--- src/rtl/aline_mem_writer.sv ---
// aline_mem_writer
//   Avalon-MM initiator that packs a 16-bit A-line sample stream two samples
//   per 32-bit word and writes a run of words into the single-port on-chip
//   sample memory, starting at a programmable base address and wrapping at
//   MEM_DEPTH. It pulses done when the run is complete.
//
//   Optional feature macro: READBACK_VERIFY_EN
//     When defined, a wrapping 32-bit sum of the written words is kept, the
//     run is read back (N back-to-back reads, one flush cycle for the 1-cycle
//     read latency) and verify_err flags a checksum mismatch at done.
//     When undefined, there are no read cycles and verify_err is tied low.
//
// Ports
//   clk, reset        rising-edge clock, synchronous active-high reset
//   start             run request, sampled only while idle
//   base_addr         first word address of the run
//   num_words         number of words to write (0 gives an immediate done)
//   smp_data/valid    sample stream input; smp_ready is the accept handshake
//   busy, done        run in progress / one-cycle completion pulse
//   verify_err        readback checksum mismatch, sticky until next start
//   mem_*             Avalon-MM master port to the sample memory
//   mem_readdata      read data, valid the cycle after a read strobe
module aline_mem_writer #(
  parameter int MEM_DEPTH = 128000,
  parameter int ADDR_W    = 17
) (
  input  logic              clk,
  input  logic              reset,
  input  logic              start,
  input  logic [ADDR_W-1:0] base_addr,
  input  logic [ADDR_W-1:0] num_words,
  input  logic [15:0]       smp_data,
  input  logic              smp_valid,
  output logic              smp_ready,
  output logic              busy,
  output logic              done,
  output logic              verify_err,
  output logic [ADDR_W-1:0] mem_address,
  output logic [3:0]        mem_byteenable,
  output logic              mem_chipselect,
  output logic              mem_write,
  output logic [31:0]       mem_writedata,
  output logic              mem_clken,
  input  logic [31:0]       mem_readdata
);

`ifdef READBACK_VERIFY_EN
  typedef enum logic [2:0] {
    S_IDLE, S_FILL_LO, S_FILL_HI, S_VERIFY, S_FLUSH, S_DONE
  } state_t;
`else
  typedef enum logic [2:0] {
    S_IDLE, S_FILL_LO, S_FILL_HI, S_DONE
  } state_t;
`endif

  // Next word address with wrap at the memory depth.
  function automatic logic [ADDR_W-1:0] addr_inc(input logic [ADDR_W-1:0] a);
    if (a == ADDR_W'(MEM_DEPTH - 1)) return '0;
    else return a + ADDR_W'(1);
  endfunction

  state_t            state_q, state_d;
  logic [ADDR_W-1:0] addr_q, addr_d;
  logic [ADDR_W-1:0] rem_q, rem_d;
  logic [15:0]       lo_q, lo_d;
  logic              smp_ready_q, smp_ready_d;
  logic              busy_q, busy_d;
  logic              done_q, done_d;
  logic              cs_q, cs_d;
  logic              we_q, we_d;
  logic [3:0]        be_q, be_d;
  logic [ADDR_W-1:0] maddr_q, maddr_d;
  logic [31:0]       wdata_q, wdata_d;
  logic              xfer;

`ifdef READBACK_VERIFY_EN
  logic [ADDR_W-1:0] base_q, base_d;
  logic [ADDR_W-1:0] num_q, num_d;
  logic [31:0]       wsum_q, wsum_d;
  logic [31:0]       rsum_q, rsum_d;
  logic              rd_pend_q, rd_pend_d;
  logic              verr_q, verr_d;
`else
  logic              unused_readdata;
  assign unused_readdata = ^mem_readdata;
`endif

  assign xfer = smp_valid && smp_ready_q;

  always_comb begin
    state_d = state_q;
    addr_d  = addr_q;
    rem_d   = rem_q;
    lo_d    = lo_q;
    done_d  = 1'b0;
    cs_d    = 1'b0;
    we_d    = 1'b0;
    be_d    = be_q;
    maddr_d = maddr_q;
    wdata_d = wdata_q;
`ifdef READBACK_VERIFY_EN
    base_d    = base_q;
    num_d     = num_q;
    wsum_d    = wsum_q;
    // Read data lands one cycle after each read strobe.
    rsum_d    = rsum_q + (rd_pend_q ? mem_readdata : 32'h0);
    rd_pend_d = cs_q && !we_q;
    verr_d    = verr_q;
`endif

    case (state_q)
      S_IDLE: begin
        if (start) begin
`ifdef READBACK_VERIFY_EN
          verr_d = 1'b0;
          wsum_d = '0;
          rsum_d = '0;
          base_d = base_addr;
          num_d  = num_words;
`endif
          if (num_words == '0) begin
            // Empty run: pulse done directly on the next cycle.
            state_d = S_DONE;
            done_d  = 1'b1;
          end else begin
            state_d = S_FILL_LO;
            addr_d  = base_addr;
            rem_d   = num_words;
          end
        end
      end

      S_FILL_LO: begin
        if (xfer) begin
          lo_d    = smp_data;
          state_d = S_FILL_HI;
        end
      end

      S_FILL_HI: begin
        if (xfer) begin
          cs_d    = 1'b1;
          we_d    = 1'b1;
          be_d    = 4'hF;
          maddr_d = addr_q;
          wdata_d = {smp_data, lo_q};
          addr_d  = addr_inc(addr_q);
          rem_d   = rem_q - ADDR_W'(1);
`ifdef READBACK_VERIFY_EN
          wsum_d  = wsum_q + {smp_data, lo_q};
`endif
          if (rem_q == ADDR_W'(1)) begin
`ifdef READBACK_VERIFY_EN
            // Rewind to the start of the run for the readback pass.
            state_d = S_VERIFY;
            addr_d  = base_q;
            rem_d   = num_q;
`else
            state_d = S_DONE;
`endif
          end else begin
            state_d = S_FILL_LO;
          end
        end
      end

`ifdef READBACK_VERIFY_EN
      S_VERIFY: begin
        cs_d    = 1'b1;
        we_d    = 1'b0;
        be_d    = 4'hF;
        maddr_d = addr_q;
        addr_d  = addr_inc(addr_q);
        rem_d   = rem_q - ADDR_W'(1);
        if (rem_q == ADDR_W'(1)) state_d = S_FLUSH;
      end

      S_FLUSH: begin
        state_d = S_DONE;
      end
`endif

      S_DONE: begin
        // The empty run already raised done on entry; a full run raises it here.
        done_d  = !done_q;
        state_d = S_IDLE;
`ifdef READBACK_VERIFY_EN
        verr_d  = (rsum_d != wsum_q);
`endif
      end

      default: state_d = S_IDLE;
    endcase

    smp_ready_d = (state_d == S_FILL_LO) || (state_d == S_FILL_HI);
    busy_d      = (state_d != S_IDLE) && !done_d;
  end

  always_ff @(posedge clk) begin
    if (reset) begin
      state_q     <= S_IDLE;
      addr_q      <= '0;
      rem_q       <= '0;
      lo_q        <= '0;
      smp_ready_q <= 1'b0;
      busy_q      <= 1'b0;
      done_q      <= 1'b0;
      cs_q        <= 1'b0;
      we_q        <= 1'b0;
      be_q        <= 4'h0;
      maddr_q     <= '0;
      wdata_q     <= '0;
`ifdef READBACK_VERIFY_EN
      base_q      <= '0;
      num_q       <= '0;
      wsum_q      <= '0;
      rsum_q      <= '0;
      rd_pend_q   <= 1'b0;
      verr_q      <= 1'b0;
`endif
    end else begin
      state_q     <= state_d;
      addr_q      <= addr_d;
      rem_q       <= rem_d;
      lo_q        <= lo_d;
      smp_ready_q <= smp_ready_d;
      busy_q      <= busy_d;
      done_q      <= done_d;
      cs_q        <= cs_d;
      we_q        <= we_d;
      be_q        <= be_d;
      maddr_q     <= maddr_d;
      wdata_q     <= wdata_d;
`ifdef READBACK_VERIFY_EN
      base_q      <= base_d;
      num_q       <= num_d;
      wsum_q      <= wsum_d;
      rsum_q      <= rsum_d;
      rd_pend_q   <= rd_pend_d;
      verr_q      <= verr_d;
`endif
    end
  end

  assign smp_ready      = smp_ready_q;
  assign busy           = busy_q;
  assign done           = done_q;
  assign mem_address    = maddr_q;
  assign mem_byteenable = be_q;
  assign mem_chipselect = cs_q;
  assign mem_write      = we_q;
  assign mem_writedata  = wdata_q;
  assign mem_clken      = 1'b1;
`ifdef READBACK_VERIFY_EN
  assign verify_err     = verr_q;
`else
  assign verify_err     = 1'b0;
`endif

endmodule
--- config.mk ---
export PLATFORM = asap7
export DESIGN_NAME = aline_mem_writer
export DESIGN_NICKNAME = d
export VERILOG_FILES = /design/src/rtl/aline_mem_writer.sv
export SDC_FILE = /design/constraint.sdc
export NUM_CORES = 1
export LEC_CHECK = 0
export ABC_AREA = 1
export BUFFER_PORTS_ARGS = -buffer_cell BUFx2_ASAP7_75t_R
export CAP_MARGIN = 10
export CELL_PAD_IN_SITES_DETAIL_PLACEMENT = 0
export CELL_PAD_IN_SITES_GLOBAL_PLACEMENT = 2
export CORE_MARGIN = 1
export CORE_UTILIZATION = 30
export CORNER = TC
export DETAILED_ROUTE_END_ITERATION = 6
export PLACE_DENSITY_LB_ADDON = 0.15
export SLEW_MARGIN = 25
export SYNTH_ARGS = -nofsm -noshare
export SYNTH_HDL_FRONTEND = slang
export SYNTH_SLANG_ARGS = --single-unit
--- constraint.sdc ---
# times in ps, capacitances in fF
create_clock -name clk -period 900 [get_ports clk]
set_clock_uncertainty 20 [all_clocks]
set_input_delay 90 -clock clk [delete_from_list [all_inputs] [get_ports clk]]
set_output_delay 90 -clock clk [all_outputs]
set_load 2 [all_outputs]
# [Word level (Yosys, flattened, before mapping)]
# Index checks and enable logic that the tools add are counted.
[totals] ff_bits=107 out_inout_bits=60 word_cells=56
[op_classes] n_addsub=2 eq_ne=10 n_mux=19 bitwise_logic=1 n_reduce_logical=13
[ops] cell="2-to-1 mux 17 bit" n=7
[ops] cell="one-hot mux 17 bit (2 select lines)" n=2
[ops] cell="adder 17 x 1 -> 17 bit, second input constant" n=1
[ops] cell="equality test 17 x 1 -> 1 bit, second input constant" n=1
[ops] cell="equality test 17 bit, second input constant" n=1
[ops] cell="logical NOT 17 bit" n=1
[ops] cell="subtractor 17 x 1 -> 17 bit, second input constant" n=1
[ops] cell="equality test 3 x 2 -> 1 bit, second input constant" n=3
[ops] cell="2-to-1 mux 3 bit" n=3
[ops] cell="one-hot mux 3 bit (3 select lines)" n=1
[ops] cell="equality test 3 x 1 -> 1 bit, second input constant" n=2
[ops] cell="inequality test 2 bit, second input constant" n=3
[ops] cell="2-to-1 mux 2 bit" n=2
[ops] cell="AND reduction 2 bit" n=2
[ops] cell="AND reduction 4 bit" n=1
[ops] cell="logical NOT 3 bit" n=1
[ops] cell="2-to-1 mux 1 bit" n=3
[ops] cell="nonzero test 3 bit" n=1
[ops] cell="logical AND 1 bit" n=2
[ops] cell="logical NOT 1 bit" n=2
[ops] cell="one-hot mux 1 bit (2 select lines)" n=1
[ops] cell="nonzero test 2 bit" n=1
[ops] cell="OR reduction 2 bit" n=1
[ops] cell="logical OR 1 bit" n=1
[ops] cell="NOT 1 bit" n=1

# [Logic depth before layout (Yosys ltp)]
# Gate-level depths: netlist of the first run.
[depth] depth_word=6 depth_mapped=10

# [Least setup slack after synthesis of the first run]
# No wires, ideal clock.
[synth_timing] kind="input-to-reg" start="in num_words[15]" end="reg addr_q[0]" arrival_time_ps=279.2 t_required_ps=859.2 slack_ps=580.0 path_stages=8 n_path_buf=1 path_cell_list="NOR2x1 -> NAND3x2 -> NOR2x2 -> AOI21x1 -> NOR2x2 -> BUFx6f -> AO21x1 -> NOR2x2"
[synth_via] elab_chain_len=3
[synth_rtl] element="from (decl)" line_no="31" rtl="input logic [ADDR_W-1:0] num_words,"
[synth_rtl] element="logical NOT 17 bit" line_no="122" rtl="if (num_words == '0) begin"
[synth_rtl] element="inequality test 2 bit (no source line)"
[synth_rtl] element="AND reduction 4 bit (no source line)"
[synth_rtl] element="to (signal assigned)" line_no="224" rtl="addr_q <= addr_d;"
[synth_rtl] element="to (decl)" line_no="64" rtl="logic [ADDR_W-1:0] addr_q, addr_d;"
# Every way passes these cells.
# A chain may end at the register's enable or synchronous reset.

# [Worst setup path after layout of the first run]
[layout_timing] start="reg state_q[0]" end="reg rem_q[14]"
[layout_via] elab_chain_len=3
[layout_rtl] element="from (decl)" line_no="63" rtl="state_t state_q, state_d;"
[layout_rtl] element="from (signal assigned)" line_no="223" rtl="state_q <= state_d;"
[layout_rtl] element="equality test 3 x 2 -> 1 bit or logical NOT 3 bit (tied branches)" line_no="112" rtl="case (state_q)"
[layout_rtl] element="inequality test 2 bit (no source line) or nonzero test 2 bit (tied branches)"
[layout_rtl] element="AND reduction 4 bit (no source line)"
[layout_rtl] element="to (signal assigned)" line_no="225" rtl="rem_q <= rem_d;"
[layout_rtl] element="to (decl)" line_no="65" rtl="logic [ADDR_W-1:0] rem_q, rem_d;"
# Parallel ways exist; a longest one is shown, timed or not.

==> results.json, run 1 <==
{
  "status": "complete, no violations",
  "final_common_cell": "INVx1",
  "drt_iter0_drc": 96,
  "grt_pass1_vias": 5724,
  "drive_gt1_share_pct": 38.7,
  "ys_seq_area_share_pct": 36.8,
  "synth-warning-count": 1,
  "cts-root-buf": "BUFx4",
  "fin_crit_sh_pct": 70.3,
  "reg2regPathDepth": 8,
  "ctsHoldBuffers": 0,
  "crit_required_ps": 934,
  "crit_path_max_fanout": 54,
  "gp_congestion": 0.541,
  "cts_tree": "done",
  "clkSinkCount": 106,
  "finish.net_count": 856,
  "m4_length_um": 108,
  "io_buffers": 111,
  "post_cts_resize_count": 0,
  "die_y_um": 18.7,
  "rsz0062_at_grt": "false",
  "drv_cap": 0,
  "vias": 5969,
  "ys_ff_latch": 106,
  "synth_largest_area_cell": "DFFHQNx1",
  "worst-r2r-setup-slack_ps": 268,
  "regToRegStartpoint": "state_q[0]$_SDFF_PP0_",
  "vias_per_cell": 6.65,
  "tightest_slew_ps": 198,
  "postSynthCellCount": 689,
  "synth_cell_types": 39,
  "min_period_ps": 632,
  "cp-end-kind": "flip-flop",
  "hold_viol": 0,
  "worstHoldEndpoint": "addr_q[14]$_SDFFE_PP0P_",
  "synth_fp_nets": 775,
  "place_hpwl_um": 1320,
  "power_density_nw_per_um2": 3210,
  "insertion_delay_ps": 70,
  "netlist_area_um2": 84.1,
  "grt_pass1_wl_um": 2930,
  "routed_wl_um": 1930,
  "numCtsBuffers": 9,
  "setup_tns_ps": 0,
  "p_leak_nw": 83.4,
  "max_slew_margin_pct": 38.1,
  "drtAntennaViolNets": 0,
  "place_area_um2": 92.2,
  "final.setup.worst_slack_ps": 268,
  "peakVddDrop_mv": 0.988,
  "boundaryPins": 146,
  "htree_levels": 3,
  "fp.coreArea_um2": 275,
  "start_util_pct": 30.6,
  "avgRoutedWirePerCell_um": 2.15,
  "area_growth_pct": 12.5,
  "dieWidth_um": 18.7,
  "design_area_um2": 94.6,
  "yosysTopAreaCellShare_pct": 36.8,
  "pre_cts_ws_ps": 261,
  "hold_path_depth": 3,
  "drt-pass1-iter-count": 3,
  "crit_type": "reg -> reg",
  "timing.fmax_mhz": 1580,
  "n_antenna_cell": 0,
  "cp.arrival_ps": 666,
  "post_synth.cell_area_avg_um2": 0.122,
  "clockBufferDepth": 2,
  "setup_viol": 0,
  "dieArea_um2": 351,
  "grt_max_degree": 57,
  "grt-ovfl-total": 0,
  "drc": 0,
  "ys_top_cells_by_area": "DFFHQNx1 37%, OA21x2 13%, AOI21x1 6.9%, INVx1 5.9%, NOR2x1 4.5%",
  "track_usage_pct": 6.68,
  "total_power_mw": 0.304,
  "slew_violations": 0,
  "r2r_end": "rem_q[14]$_SDFFE_PP0P_",
  "m3_length_um": 877,
  "drt-m2-wl_um": 851,
  "critPathLaunchType": "flip-flop",
  "cts.reportedPaths.clkPinSlew_ps": 33,
  "hold_start": "base_addr[14]",
  "min_path_type": "in -> reg",
  "rows": 61,
  "final_cell_mix": "113 x INVx1, 111 x BUFx2, 106 x OA21x2, 106 x DFFHQNx1, 50 x AOI21x1",
  "post-cts-setup-buffer-count": 0
}
==> sequential cells by signal, summed over array words and instances (netlist names) <==
register and flops:
mem_writedata 32, addr_q 17, mem_address 17, rem_q 17, lo_q 16, state_q 2, busy 1, done 1
mem_byteenable 1, mem_write 1, smp_ready 1
==> metrics by stage <==
step / instances / hold WS [ps] / utilization [%]
6_report: 897 / 18.6 / 34.4
5_1_grt: 897 / 14.8 / 34.4
3_3_place_gp: 881 / 41.3 / 33.5
4_1_cts: 897 / 15.7 / 34.4
2_1_floorplan: 689 / 39.3 / -
3_5_place_dp: 881 / 42.5 / 33.5
==> critical path, stage by stage (launching register included) <==
cell and delay [ps]:
DFFHQNx1 83, NAND2x2 102, INVx3 95, NAND2x2 40
BUFx3 76, OAI21x1 112, NAND2x1 38, NOR2x1 19
NOR3x1 15
==> cell type report <==
cell class / count / area (um^2)
tie: 2 / 0.0875
tap: 122 / 3.56
sequential: 106 / 30.9
clock buffer: 12 / 1.76
timing repair buffer: 114 / 8.35
fill: 1402 / 180
clock inverter: 4 / 0.642
inverter: 121 / 5.45
multi-input combinational: 416 / 43.8
==> cell families (layout without fill, tap and decap cells) <==
kind of cell | Yosys count | count (layout) | synth area share (%)
AO/OA/AOI/OAI | 243 | 243 | 30.6
AND/OR/NAND/NOR | 167 | 167 | 20.4
XOR/XNOR | 6 | 6 | 1.14
buffers and inverters | 165 | 251 | 11.0
other | 2 | 2 | 0.104
flip-flops | 106 | 106 | 36.8
==> synthesized netlist by cell type (all sizes together) <==
library cell and count:
AOI22 1, AND3 11, OR3 26, AND2 18, AOI211 2, OAI21 25, INV 121, OA211 16
OAI22 1, TIELO 1, DFFHQN 106, TIEHI 1, NOR3 7, AOI21 50, XNOR2 1, OA21 106
BUF 44, NAND3 9, OR2 1, AO21 42, NAND2 40, XOR2 5, NOR2 51, AND4 4
==> report_power, final <==
part           total, mW  internal (mW)  switching [mW]  leakage (nW)
logic             0.0573         0.0248          0.0324          57.0
registers          0.152          0.146         0.00582          23.5
clock network     0.0945         0.0416          0.0529          2.96
total              0.304          0.213          0.0911          83.4
==> metal layers <==
layer / up-vias / global-route usage (%) / share of wire, %
M5: 0 / 2.57 / 4.6
M2: 3261 / 15.7 / 44
M4: 76 / 1.56 / 5.6
M6: 0 / 0 / 0
M7: - / 0 / 0
M1: 2384 / - / -
M3: 248 / 12.9 / 46
==> worst max-delay path by stage <==
stage / start / cells past startpoint / slack, ps / end
global placement: state_q[0]$_SDFF_PP0_ / 8 / 266 / rem_q[14]$_SDFFE_PP0P_
detailed placement: state_q[0]$_SDFF_PP0_ / 8 / 261 / rem_q[14]$_SDFFE_PP0P_
global route: state_q[0]$_SDFF_PP0_ / 8 / 224 / rem_q[14]$_SDFFE_PP0P_
floorplan: num_words[15] / 8 / 580 / addr_q[0]$_SDFFE_PP0P_
CTS: state_q[0]$_SDFF_PP0_ / 8 / 253 / rem_q[14]$_SDFFE_PP0P_
finish: state_q[0]$_SDFF_PP0_ / 8 / 268 / rem_q[14]$_SDFFE_PP0P_
Power figures use the tool's default switching activity.
==> run 2: changes to the inputs <==
ABC_AREA = 0   (was 1)
clock period = 635 ps   (was 900 ps; I/O delays follow)
==> run 2 against run 1 <==
  * Fmax is 52% higher
  * Final cell count is 8.6% lower
  * Die area is 8.1% lower
  * Routed wire length is 2.7% lower
  * Total power is 31% higher
  * Non-clock buffer count is 27 higher
  * Worst setup slack worse by 49 ps
  * Sequential share of layout area is 2.1 points higher
  * Combinational power is 7.0% higher
  * Sequential power is 42% higher
  * Via count is 3.1% lower
  * First-iteration DRC count is 61% higher
  * Critical path type unchanged
  * Critical endpoint is now addr_q[15]$_SDFFE_PP0P_
==> results.json, run 2 <==
{
  "status": "complete, no violations",
  "drive_gt1_share_pct": 41.5,
  "yosysTopAreaCellShare_pct": 40.4,
  "synthFlopType": "DFFHQNx1",
  "synth_comb_area_leader": "compound AO/OA/AOI/OAI gates",
  "final_cell_mix": "129 x BUFx2, 106 x DFFHQNx1, 89 x INVx1, 74 x OA211x2, 43 x NAND2x1",
  "cts_tree": "done",
  "grt_max_degree": 45,
  "cts.reportedPaths.clkPinSlew_ps": 37,
  "drt_iter0_drc": 155,
  "ys_top_cells_by_area": "DFFHQNx1 40%, OA211x2 11%, INVx1 5.2%, NAND2x1 4.9%, BUFx2 4.8%",
  "crit_path_max_fanout": 27,
  "routed_wl_um": 1870,
  "tightest_slew_ps": 202,
  "nFillCells": 1247,
  "cpMaxStageDelayCell": "AND4x1",
  "p_leak_nw": 81.6,
  "clockBufferDepth": 2,
  "drtAntennaViolNets": 0,
  "dieArea_um2": 323,
  "drt-m2-wl_um": 819,
  "crit_type": "reg -> reg",
  "synth_commonest_cells": "106 x DFFHQNx1, 90 x INVx1, 74 x OA211x2, 50 x BUFx2, 43 x NAND2x1",
  "busiest_layer": "M2",
  "numCtsBuffers": 9,
  "async_reset_ff_share_pct": 0,
  "final_core_util_pct": 35.6,
  "synth_fp_nets": 687,
  "n_antenna_cell": 0,
  "timing.fmax_mhz": 2400,
  "grt_pass1_vias": 5606,
  "post_synth.cell_area_avg_um2": 0.127,
  "hold_viol": 0,
  "rows": 58,
  "m4_length_um": 98,
  "max_slew_margin_pct": 36.7,
  "grt-ovfl-total": 0,
  "fp.coreArea_um2": 249,
  "use_m4_pct": 1.54,
  "avgRoutedWirePerCell_um": 2.28,
  "ys_seq_area_share_pct": 40.4,
  "synth-compound-area-share_pct": 28.6,
  "insertion_delay_ps": 70,
  "design_area_um2": 88.8,
  "ys_ff_latch": 106,
  "critPathLaunchType": "flip-flop",
  "area_growth_pct": 16.2,
  "cp_cell_sequence": "INVx1 > BUFx3 > AND4x1 > BUFx3 > OA21x2 > AO221x2",
  "netlist_area_um2": 76.4,
  "use_m2_pct": 16.8,
  "track_usage_pct": 7.04,
  "die_y_um": 18.0,
  "synth_most_common_cell": "DFFHQNx1",
  "vias": 5786,
  "crit_path_frequent_cell": "BUFx3",
  "finish.net_count": 785,
  "gp_congestion": 0.511,
  "drc": 0,
  "place_area_um2": 85.1,
  "path_delay_family": "buffers and inverters",
  "cp-end-kind": "flip-flop",
  "post_cts_resize_count": 0,
  "slew_violations": 0,
  "drt-pass1-iter-count": 4,
  "drv_cap": 0,
  "yosys.area_share.adder_pct": 0,
  "synth-warning-count": 1,
  "clkSinkCount": 106,
  "fin_crit_sh_pct": 65.6,
  "largest_reg_flops": 32,
  "vias_per_cell": 7.06,
  "power_density_nw_per_um2": 4480,
  "boundaryPins": 146,
  "final_common_cell": "BUFx2",
  "io_buffers": 111,
  "peakVddDrop_mv": 1.29,
  "min_period_ps": 417,
  "place_hpwl_um": 1250,
  "min_path_type": "in -> reg",
  "synth_cell_types": 38,
  "grt_pass1_wl_um": 2920,
  "crit_required_ps": 678,
  "start_util_pct": 30.6,
  "synthSimpleGateAreaFrac_pct": 20.0,
  "synth_largest_area_cell": "DFFHQNx1",
  "setup_viol": 0,
  "max_stage_delay_ps": 115,
  "grtUsagem3_pct": 13.7,
  "cts-root-buf": "BUFx4",
  "synth_xor_area_share_pct": 0.420,
  "postSynthCellCount": 601,
  "cp.arrival_ps": 460,
  "dieWidth_um": 18.0,
  "critical_path_buf_inv_count": 3,
  "m3_length_um": 880,
  "htree_levels": 3,
  "rsz0062_at_grt": "false",
  "setup_tns_ps": 0
}
## run 2: cell types whose count changed after synthesis, sizes merged, moves of 10 or more
cell,before,now
NOR2,51,23
INV,121,90
OA21,106,10
BUF,44,54
OR3,26,13
AO32,0,24
AOI21,50,7
OAI21,25,6
OA211,16,74
AO21,42,24
OR2,1,29
## run 2: what timing repair did
| action | 4_1_cts | 5_1_grt |
|---|---|---|
| endpoints found under the hold margin | 19 | 14 |
| setup buffers | 0 | 0 |
| hold buffers | 11 | 7 |
## run 2: worst paths after layout
kind | start | endpoint | slack (ps) | depth (start not counted)
setup / recovery | state_q[1]$_SDFF_PP0_ | addr_q[15]$_SDFFE_PP0P_ | 218 | 6
hold reg to reg | mem_address[0]$_SDFFE_PP0P_ | mem_address[0]$_SDFFE_PP0P_ | 38 | 1
setup reg to reg | state_q[1]$_SDFF_PP0_ | addr_q[15]$_SDFFE_PP0P_ | 218 | 6
hold / removal | base_addr[0] | addr_q[0]$_SDFFE_PP0P_ | 5 | 3
## run 2: kinds of logic (layout without fill, tap and decap cells)
family                 after synthesis  count (layout)
buffers and inverters              144             247
AND/OR/NAND/NOR                    167             167
XOR/XNOR                             2               2
flip-flops                         106             106
other                                2               2
AO/OA/AOI/OAI                      180             180
## run 2: layer usage
| metal | part of all wire, % | up-vias |
|---|---|---|
| M5 | 4.0 | 0 |
| M6 | 0 | 0 |
| M7 | 0 | - |
| M1 | - | 2305 |
| M3 | 47 | 255 |
| M2 | 44 | 3157 |
| M4 | 5.2 | 69 |
## run 2: through the flow
stage / setup WS [ps] / total power [mW] / cells / hold WS [ps]
floorplan: 310 / 0.271 / 601 / 36.5
global placement: 193 / 0.285 / 786 / 39.0
detailed placement: 197 / 0.285 / 786 / 38.7
CTS: 214 / 0.400 / 813 / 0.377
global route: 201 / 0.411 / 820 / 0.981
finish: 218 / 0.398 / 820 / 4.93
## run 2: power by group
| part | total (mW) | leakage (nW) | switching (mW) | internal, mW |
|---|---|---|---|---|
| logic | 0.0613 | 55.8 | 0.0327 | 0.0286 |
| clock network | 0.120 | 2.40 | 0.0798 | 0.0403 |
| registers | 0.216 | 23.5 | 0.00852 | 0.208 |
| total | 0.398 | 81.6 | 0.121 | 0.277 |
## run 2: worst reg2reg max path: stages (launching register included)
cell and delay (ps):
DFFHQNx1 75, INVx1 21, BUFx3 34, AND4x1 116, BUFx3 71, OA21x2 42, AO221x2 30
## run 2: cell type report
cell class | instances | area, um^2 | area share, %
multi-input combinational | 349 | 37.5 | 42.2
inverter | 90 | 3.95 | 4.45
timing repair buffer | 141 | 10.6 | 11.9
clock inverter | 6 | 1.31 | 1.48
clock buffer | 10 | 1.12 | 1.26
sequential | 106 | 30.9 | 34.8
tap | 116 | 3.38 | 3.81
tie | 2 | 0.0875 | 0.0985
==> run 3: changes to the inputs <==
ABC_AREA = 1   (was 0)
clock period = 434 ps   (was 635 ps; I/O delays follow)
==> run 3 against run 2 <==
  * Critical path type unchanged
  * Via count increased by 6.9%
  * Total power is 57% higher
  * Final cell count grew 18%
  * Clock power up 50%
  * Routed wire length up 2.4%
  * Cell area grew 13%
  * Sequential power grew 46%
==> results.json, run 3 (synthesis gave the netlist of run 1 again) <==
{
  "drt-pass1-iter-count": 3,
  "use_m4_pct": 1.73,
  "peakVddDrop_mv": 1.91,
  "grt_pass1_wl_um": 3030,
  "p_leak_nw": 88.4,
  "hold_viol": 0,
  "gp_congestion": 0.547,
  "n_antenna_cell": 0,
  "nFillCells": 1412,
  "path_delay_family": "simple AND/OR/NAND/NOR gates",
  "crit_path_max_fanout": 22,
  "max_slew_margin_pct": 37.3,
  "min_period_ps": 401,
  "drv_cap": 0,
  "cp_cell_sequence": "NAND2x2 > INVx3 > NAND2x2 > INVx4 > NOR2x2 > BUFx3 > NOR2x1 > AND2x2 > NOR2x1",
  "cpMaxStageDelayCell": "DFFHQNx1",
  "die_y_um": 18.7,
  "track_usage_pct": 6.76,
  "cts_tree": "done",
  "vias": 6187,
  "post_cts_resize_count": 0,
  "clockBufferDepth": 2,
  "insertion_delay_ps": 71,
  "htree_levels": 3,
  "min_path_type": "in -> reg",
  "dieArea_um2": 351,
  "cts.reportedPaths.clkPinSlew_ps": 37,
  "cp.arrival_ps": 437,
  "grt_max_degree": 61,
  "final_common_cell": "BUFx2",
  "drt_iter0_drc": 87,
  "drc": 0,
  "fp.coreArea_um2": 275,
  "io_buffers": 111,
  "cp-end-kind": "flip-flop",
  "max_stage_delay_ps": 83,
  "use_m2_pct": 15.8,
  "slew_violations": 0,
  "largest_reg_flops": 32,
  "status": "complete, no violations",
  "cts-root-buf": "BUFx4",
  "grt_pass1_vias": 6027,
  "design_area_um2": 101,
  "numCtsBuffers": 9,
  "area_growth_pct": 19.6,
  "ff_latch_area_um2": 30.9,
  "crit_type": "reg -> reg",
  "drive_gt1_share_pct": 43.9,
  "start_util_pct": 30.6,
  "place_area_um2": 92.8,
  "worst-r2r-setup-slack_ps": 33,
  "routed_wl_um": 1920,
  "power_density_nw_per_um2": 6210,
  "avgRoutedWirePerCell_um": 1.98,
  "tightest_slew_ps": 201,
  "vias_per_cell": 6.39,
  "clkSinkCount": 106,
  "timing.fmax_mhz": 2490,
  "boundaryPins": 146,
  "critical_path_buf_inv_count": 3,
  "grtUsagem3_pct": 13.5,
  "rows": 61,
  "drtAntennaViolNets": 0,
  "final_cell_mix": "176 x BUFx2, 113 x INVx1, 106 x OA21x2, 106 x DFFHQNx1, 50 x AOI21x1",
  "busiest_layer": "M2",
  "finish.net_count": 927,
  "grt-ovfl-total": 0,
  "dieWidth_um": 18.7,
  "setup_tns_ps": 0,
  "setup_viol": 0,
  "fin_crit_sh_pct": 92.4,
  "multi_input_area_um2": 43.8,
  "crit_required_ps": 470,
  "rsz0062_at_grt": "false",
  "critPathLaunchType": "flip-flop",
  "place_hpwl_um": 1370
}
-- run 3: changes by cell type in the layout (fill, tap and decap cells not counted), moves of 20 or more --
cell	change
OA211x2	-58
INVx1	+24
AOI21x1	+43
BUFx2	+47
NOR2x1	+20
AO32x1	-24
OA21x2	+96
OR2x2	-28
-- run 3: cell type report --
type,count,share of cell area [%]
inverters,121,5.42
well taps,122,3.54
flip-flops and latches,106,30.7
multi-input cells,416,43.6
clock buffers,9,0.913
tie cells,2,0.0870
repair buffers,185,13.6
clock inverters,7,2.15
-- run 3: metrics by stage --
step           setup WS [ps]  power, mW  utilization (%)  instances  hold WS [ps]
2_1_floorplan            134      0.428                -        689          31.9
3_3_place_gp            35.4      0.448             33.8        887          41.3
3_5_place_dp            33.9      0.449             33.8        887          42.5
4_1_cts                 29.1      0.629             36.4        960        0.0982
5_1_grt                 11.0      0.646             36.6        968         0.447
6_report                33.1      0.624             36.6        968          3.32
-- run 3: final timing paths --
path / start / to / cells after the start
setup / recovery: state_q[0]$_SDFF_PP0_ / addr_q[9]$_SDFFE_PP0P_ / 9
hold reg to reg: addr_q[1]$_SDFFE_PP0P_ / mem_address[1]$_SDFFE_PP0P_ / 1
setup reg to reg: state_q[0]$_SDFF_PP0_ / addr_q[9]$_SDFFE_PP0P_ / 9
hold / removal: base_addr[9] / addr_q[9]$_SDFFE_PP0P_ / 5
-- run 3: per-layer routing --
| layer | wire length [um] | vias up |
|---|---|---|
| M1 | - | 2525 |
| M2 | 838 | 3357 |
| M3 | 900 | 234 |
| M4 | 113 | 71 |
| M5 | 66 | 0 |
| M6 | 0 | 0 |
| M7 | 0 | - |
-- run 3: repair_timing --
action                                  in CTS  in global routing
hold buffers                                57                  8
endpoints found under the setup margin       0                  0
endpoints found under the hold margin       45                  8
setup buffers                                0                  0
-- run 3: where the power goes --
| part | internal [mW] | switching [mW] |
|---|---|---|
| combinational | 0.0591 | 0.0697 |
| sequential | 0.303 | 0.0121 |
| clock | 0.0541 | 0.126 |
-- run 3: worst register-to-register path: cells and delay by family (launching register included) --
family / cells / stage delay [ps]
buffers and inverters: 3 / 116
DFF: 1 / 83
and+or+nand+nor: 6 / 167
